`config.mk`:
```
export PLATFORM = ihp-sg13g2
export DESIGN_NAME = ahb_master_xfer
export DESIGN_NICKNAME = d
export VERILOG_FILES = /design/src/rtl/ahb_master_xfer.sv
export SDC_FILE = /design/constraint.sdc
export NUM_CORES = 1
export LEC_CHECK = 0
export BUFFER_PORTS_ARGS = -buffer_cell sg13g2_buf_4
export CORE_MARGIN = 22
export CORE_UTILIZATION = 50
export DETAILED_ROUTE_END_ITERATION = 10
export MAX_ROUTING_LAYER = Metal4
export PLACE_DENSITY = 0.86
export SLEW_MARGIN = 20
export SYNTH_ARGS = -nofsm -noshare
export SYNTH_HDL_FRONTEND = slang
export SYNTH_SLANG_ARGS = --single-unit
```
`constraint.sdc`:
```
create_clock -name hclk -period 5.2 [get_ports hclk]
set_clock_uncertainty 0.15 [all_clocks]
set_input_delay 0.26 -clock hclk [delete_from_list [all_inputs] [get_ports hclk]]
set_output_delay 0.26 -clock hclk [all_outputs]
set_load 0.01 [all_outputs]
```
`src/rtl/ahb_master_xfer.sv`:
```
// AHB-Lite bus master transfer engine.
// Takes one command (start address, direction, beat count) and issues a
// pipelined SINGLE or INCR burst of 32-bit words. Honours wait states and the
// two-cycle non-OKAY response, and reports completion with a done/err pulse.
module ahb_master_xfer #(
  parameter int LEN_W = 8
) (
  input  logic             hclk,
  input  logic             hreset,
  // command side
  input  logic             cmd_valid,
  output logic             cmd_ready,
  input  logic [31:0]      cmd_addr,
  input  logic             cmd_write,
  input  logic [LEN_W-1:0] cmd_len,
  // local data side
  input  logic [31:0]      wr_data,
  output logic             wr_ready,
  output logic [31:0]      rd_data,
  output logic             rd_valid,
  output logic             done,
  output logic             err,
  output logic [1:0]       err_resp,
  // AHB-Lite master side
  output logic [31:0]      haddr,
  output logic [1:0]       htrans,
  output logic             hwrite,
  output logic [2:0]       hsize,
  output logic [2:0]       hburst,
  output logic [31:0]      hwdata,
  input  logic [31:0]      hrdata,
  input  logic             hready,
  input  logic [1:0]       hresp
);

  localparam logic [1:0]   TR_IDLE   = 2'b00;
  localparam logic [1:0]   TR_NONSEQ = 2'b10;
  localparam logic [1:0]   TR_SEQ    = 2'b11;
  localparam logic [1:0]   RESP_OKAY = 2'b00;
  localparam logic [2:0]   BURST_SINGLE = 3'b000;
  localparam logic [2:0]   BURST_INCR   = 3'b001;
  localparam logic [2:0]   SIZE_WORD    = 3'b010;
  localparam logic [LEN_W:0] CNT_ONE  = {{LEN_W{1'b0}}, 1'b1};
  localparam logic [LEN_W:0] CNT_ZERO = '0;

  typedef enum logic [1:0] {
    S_IDLE = 2'b00,
    S_BUS  = 2'b01,
    S_ERR2 = 2'b10
  } state_t;

  state_t state, state_nxt;

  // Beat bookkeeping: addresses still to issue, data phases still to finish.
  logic [LEN_W:0] addr_left, addr_left_nxt;
  logic [LEN_W:0] data_left, data_left_nxt;

  // Data-phase tracking: stage p0 is the address phase on the bus, stage p1
  // is the data phase that follows an accepted address phase.
  logic           vld_p1, vld_p1_nxt;
  logic           wr_p1, wr_p1_nxt;

  // hresp value seen in the first cycle of a non-OKAY response.
  logic [1:0]     resp_cap, resp_cap_nxt;

  logic [31:0]    haddr_nxt;
  logic [1:0]     htrans_nxt;
  logic           hwrite_nxt;
  logic [2:0]     hburst_nxt;
  logic [31:0]    hwdata_nxt;
  logic [31:0]    rd_data_nxt;
  logic           rd_valid_nxt;
  logic           done_nxt;
  logic           err_nxt;
  logic [1:0]     err_resp_nxt;

  logic           data_bad;
  logic           data_ok;
  logic           addr_acc;
  logic [31:0]    addr_inc;

  assign cmd_ready = (state == S_IDLE);
  assign hsize     = SIZE_WORD;

  // A data phase ending with anything but OKAY, in either response cycle.
  assign data_bad = (state == S_BUS) && vld_p1 && (hresp != RESP_OKAY);
  assign data_ok  = (state == S_BUS) && vld_p1 && hready && (hresp == RESP_OKAY);

  // An address phase is taken by the slave when hready is high, unless the
  // concurrent data phase is failing: that address is dropped, not issued.
  assign addr_acc = (state == S_BUS) && (htrans != TR_IDLE) && hready && !data_bad;

  assign wr_ready = addr_acc && hwrite;
  assign addr_inc = haddr + 32'd4;

  // State register.
  always_ff @(posedge hclk or posedge hreset) begin
    if (hreset) begin
      state <= S_IDLE;
    end else begin
      state <= state_nxt;
    end
  end

  // Next-state and next-value logic for the whole engine.
  always_comb begin
    state_nxt     = state;
    addr_left_nxt = addr_left;
    data_left_nxt = data_left;
    vld_p1_nxt    = vld_p1;
    wr_p1_nxt     = wr_p1;
    resp_cap_nxt  = resp_cap;
    haddr_nxt     = haddr;
    htrans_nxt    = htrans;
    hwrite_nxt    = hwrite;
    hburst_nxt    = hburst;
    hwdata_nxt    = hwdata;
    rd_data_nxt   = rd_data;
    rd_valid_nxt  = 1'b0;
    done_nxt      = 1'b0;
    err_nxt       = 1'b0;
    err_resp_nxt  = RESP_OKAY;

    case (state)
      S_IDLE: begin
        vld_p1_nxt = 1'b0;
        if (cmd_valid) begin
          state_nxt     = S_BUS;
          htrans_nxt    = TR_NONSEQ;
          haddr_nxt     = cmd_addr & 32'hFFFF_FFFC;
          hwrite_nxt    = cmd_write;
          hburst_nxt    = (cmd_len == '0) ? BURST_SINGLE : BURST_INCR;
          addr_left_nxt = {1'b0, cmd_len} + CNT_ONE;
          data_left_nxt = {1'b0, cmd_len} + CNT_ONE;
        end
      end

      S_BUS: begin
        if (data_bad) begin
          // Non-OKAY: stop issuing; any pending address phase is abandoned.
          htrans_nxt    = TR_IDLE;
          vld_p1_nxt    = 1'b0;
          addr_left_nxt = CNT_ZERO;
          if (hready) begin
            // Slave skipped the first response cycle; finish right away.
            state_nxt    = S_IDLE;
            done_nxt     = 1'b1;
            err_nxt      = 1'b1;
            err_resp_nxt = hresp;
          end else begin
            state_nxt    = S_ERR2;
            resp_cap_nxt = hresp;
          end
        end else if (hready) begin
          // Address phase (p0) advance.
          if (addr_acc) begin
            addr_left_nxt = addr_left - CNT_ONE;
            if (hwrite) begin
              hwdata_nxt = wr_data;
            end
            if (addr_left > CNT_ONE) begin
              haddr_nxt  = addr_inc;
              htrans_nxt = (addr_inc[9:0] == 10'd0) ? TR_NONSEQ : TR_SEQ;
            end else begin
              htrans_nxt = TR_IDLE;
            end
          end
          vld_p1_nxt = addr_acc;
          wr_p1_nxt  = hwrite;

          // Data phase (p1) completion.
          if (data_ok) begin
            data_left_nxt = data_left - CNT_ONE;
            if (!wr_p1) begin
              rd_data_nxt  = hrdata;
              rd_valid_nxt = 1'b1;
            end
            if (data_left == CNT_ONE) begin
              state_nxt = S_IDLE;
              done_nxt  = 1'b1;
            end
          end
        end
      end

      S_ERR2: begin
        htrans_nxt = TR_IDLE;
        if (hready) begin
          state_nxt    = S_IDLE;
          done_nxt     = 1'b1;
          err_nxt      = 1'b1;
          err_resp_nxt = resp_cap;
        end
      end

      default: begin
        state_nxt  = S_IDLE;
        htrans_nxt = TR_IDLE;
        vld_p1_nxt = 1'b0;
      end
    endcase
  end

  // Registered bus, status and bookkeeping outputs.
  always_ff @(posedge hclk or posedge hreset) begin
    if (hreset) begin
      addr_left <= '0;
      data_left <= '0;
      vld_p1    <= 1'b0;
      wr_p1     <= 1'b0;
      resp_cap  <= RESP_OKAY;
      haddr     <= '0;
      htrans    <= TR_IDLE;
      hwrite    <= 1'b0;
      hburst    <= BURST_SINGLE;
      hwdata    <= '0;
      rd_data   <= '0;
      rd_valid  <= 1'b0;
      done      <= 1'b0;
      err       <= 1'b0;
      err_resp  <= RESP_OKAY;
    end else begin
      addr_left <= addr_left_nxt;
      data_left <= data_left_nxt;
      vld_p1    <= vld_p1_nxt;
      wr_p1     <= wr_p1_nxt;
      resp_cap  <= resp_cap_nxt;
      haddr     <= haddr_nxt;
      htrans    <= htrans_nxt;
      hwrite    <= hwrite_nxt;
      hburst    <= hburst_nxt;
      hwdata    <= hwdata_nxt;
      rd_data   <= rd_data_nxt;
      rd_valid  <= rd_valid_nxt;
      done      <= done_nxt;
      err       <= err_nxt;
      err_resp  <= err_resp_nxt;
    end
  end

endmodule

```
==> results.md <==
* Cells after DPL at 851
* CP Launch Type: flip-flop
* Pins over their fanout limit at 1
* Ports at 223
* Iter 0 DRT Violations at 550
* Reg area at 6220 um2
* Area grow syn2layout at 51.8%
* Fillers at 746
* Die X at 196 um
* CP arrival at between 2 and 3 ns
* Routed Antenna Nets at 0
* Largest net degree at the start of global routing at 17
* Buffer depth of the longest clock path at 3
* #FFs+latches synth at 127
* Cell Pwr Density at 287 nW/um2
* Endpoints failing setup at 0
* Cts bufs inserted at between 40 and 50
* CTS root buf: buf_8
* Design Area, Final at approximately 17,000 um2
* H-tree levels at 5
* Fin. Hold Viols at 0
* Via count at around 6,600
* Worst setup path category: flip-flop to flip-flop
* Worst r2r src: state[0]
* Seq/Total Area, Yosys at 0.542
* Setup crit end kind: flip-flop
* Leakage at approximately 510 nW
* DR top layer: Metal4
* Worst skew pair latency at between 0.3 and 0.4 ns
* Ratio of cells with drive above 1 in the final layout at 0.271
* WL final at around 38,000 um
* First-pass GRT wire length at 56,000 um
* N_diodes at 0
* Commonest non-fill, non-tap cells in the layout: buf_4, dfrbpq_1, dlygate4sd3_1
* R2R depth at 7
* DR WL/cell at about 38 um
* Starting Density at 0.515
* Core region area at approximately 22,000 um2
* Area of the multi-input gates at about 4600 um2
* Worst vdd ir at 4.91 mV
* Cts repair resizes at 0
* PortBufs at ~210
* FMAX at 0.364 GHz
* Setup TNS at 0 ns
* Metal2 wire length at between 15,000 and 20,000 um
* Total Power at approximately 0.005 W
* Grt total ovfl at 0
* Critical Path RT at approximately 5.3 ns
* Synth top area share at 0.542
* Vias in the first global route at approximately 6,700
* GRT Resource Usage Total at 0.181
* Period utilisation layout at 0.529
* Initial antenna violation count at 0
* DRT Pass-1 Iters at 5
* Worst min path class: input port to flip-flop
* Post-CTS Setup Bufs at 0
* Max_cap viols at 0
* Violated checks: max-fanout violations
* Top cells by area, synth: dfrbpq_1, mux2_1, o21ai_1
* Post-DP Area at ~15,000 um2
* Non-Filler Instances at about 1,000
* Slew margin rel. at 0.809
* Chip height at 196 um
* Routability cong. at 0.815
* Vias per inst at between 6 and 7
* Mapped Area at between 10,000 and 15,000 um2
* Die area at 38,200 um2
* CP Launch Point: state[0]
* Metal3 wire length at roughly 17,000 um
* Tap Count at 0
* FP Rows at 39
* Metal4 WL at 1940 um
* Tmin final at between 2 and 3 ns
* Num Clock Sinks at between 100 and 150
* Crit Path Max Fanout at 8
* TritonCTS clock tree: built
* Reg2reg end: rd_data[21]
* Outcome: finished with violations
* RSZ-0062 raised after global routing: false
* Worst Tran Pin Value at ~0.48 ns
* Flop-to-flop setup slack at between 2 and 2.5 ns
* Dpl hpwl at 23,100 um
* Fin. max-slew vios at 0
* Most common cell after layout, fill and taps aside: buf_4
* Layout Nets at between 1,000 and 1,500
* Syn Inst Count at between 600 and 700
* Yosys warnings at 1
* Area leader, netlist: dfrbpq_1
* Syn_area_per_cell at 18.3 um2
* Worst Setup EP: rd_data[21]
* Hold Slack at roughly 0.018 ns
* Residual DRC count at 0
* Distinct cells, synth at 35
* Clock Pin Slew Worst Setup and Hold Paths at 0.02 ns
[kinds of logic after synthesis]
logic type	count (synthesis)	share of synthesized area
other cells	2	0.00126
buf+inv	84	0.0586
compound gates	164	0.139
simple gates	179	0.146
xor+xnor	6	0.00759
mux	67	0.106
flops	127	0.542
[final cells by class]
cell class,instances,area share
Clock buffer,49,0.0863
Multi-Input combinational cell,416,0.262
Timing Repair Buffer,363,0.284
Clock inverter,1,0.000312
Tie cell,7,0.00291
Inverter,23,0.00718
Sequential cell,127,0.357
[routing by layer]
layer,track usage,vias to the layer above
Metal1,-,3041
Metal2,0.322,3284
Metal3,0.206,322
Metal5,-,-
Metal4,0.00739,0
[power breakdown]
part | internal, W | switching (W) | total [W]
Combinational | 0.000734 | 0.000787 | 0.00152
Clock | 0.000911 | 0.000407 | 0.00132
Sequential | 0.00190 | 0.000264 | 0.00216
[repair_timing]
action	CTS	global route
endpoints found under the setup margin	0	0
hold endpoints to repair	85	0
hold buffers	85	0
[how the worst min path moves through the flow]
stage | startpoint | endpoint | slack [ns] | cells past startpoint
global placement | addr_left[8] | addr_left[8] | 0.14 | 2
floorplan | data_left[7] | data_left[7] | 0.12 | 2
global route | cmd_addr[6] | haddr[6] | 0.008 | 3
detailed placement | addr_left[6] | addr_left[6] | 0.14 | 2
finish | cmd_addr[10] | haddr[10] | 0.02 | 3
CTS | cmd_addr[10] | haddr[10] | 0.004 | 3
[cells in the mapped netlist, drive strengths merged]
library cell    n
buf            61
a221oi          5
tielo           1
xor2            3
and2           15
inv            23
nand2b          9
dfrbpq        127
a22oi          23
a21o           11
mux2           67
o21ai          84
and3            5
tiehi           1
nor4           11
nor3           10
nand3b          2
nor2b           7
or4             5
xnor2           3
nor2           54
nand3          17
nand4          13
nand2          17
or3             1
or2             5
a21oi          41
and4            8
[worst max-delay path, stage by stage, from the launching register on]
cell and delay [ns]:
dfrbpq_1 0.25, nor2b_1 0.23, buf_1 0.20, nand4_1 0.43, nor2_1 0.52, buf_1 0.34, buf_1 0.28, mux2_1 0.23
[sequential cells by signal (all words and copies together), names as in the netlist]
register / count
rd_data: 32
hburst: 1
haddr: 30
data_left: 9
resp_cap: 2
rd_valid: 1
err_resp: 2
err: 1
addr_left: 9
hwrite: 1
htrans: 2
vld_p1: 1
done: 1
state: 2
hwdata: 32
wr_p1: 1
[per-stage QoR]
| step | worst slack (ns) | util |
|---|---|---|
| after floorplan | 2.41 | - |
| after global placement | 2.91 | 0.652 |
| after detailed placement | 2.81 | 0.652 |
| after CTS | 2.67 | 0.782 |
| after global routing | 2.37 | 0.782 |
| final | 2.45 | 0.782 |
Power figures use the tool's default switching activity.
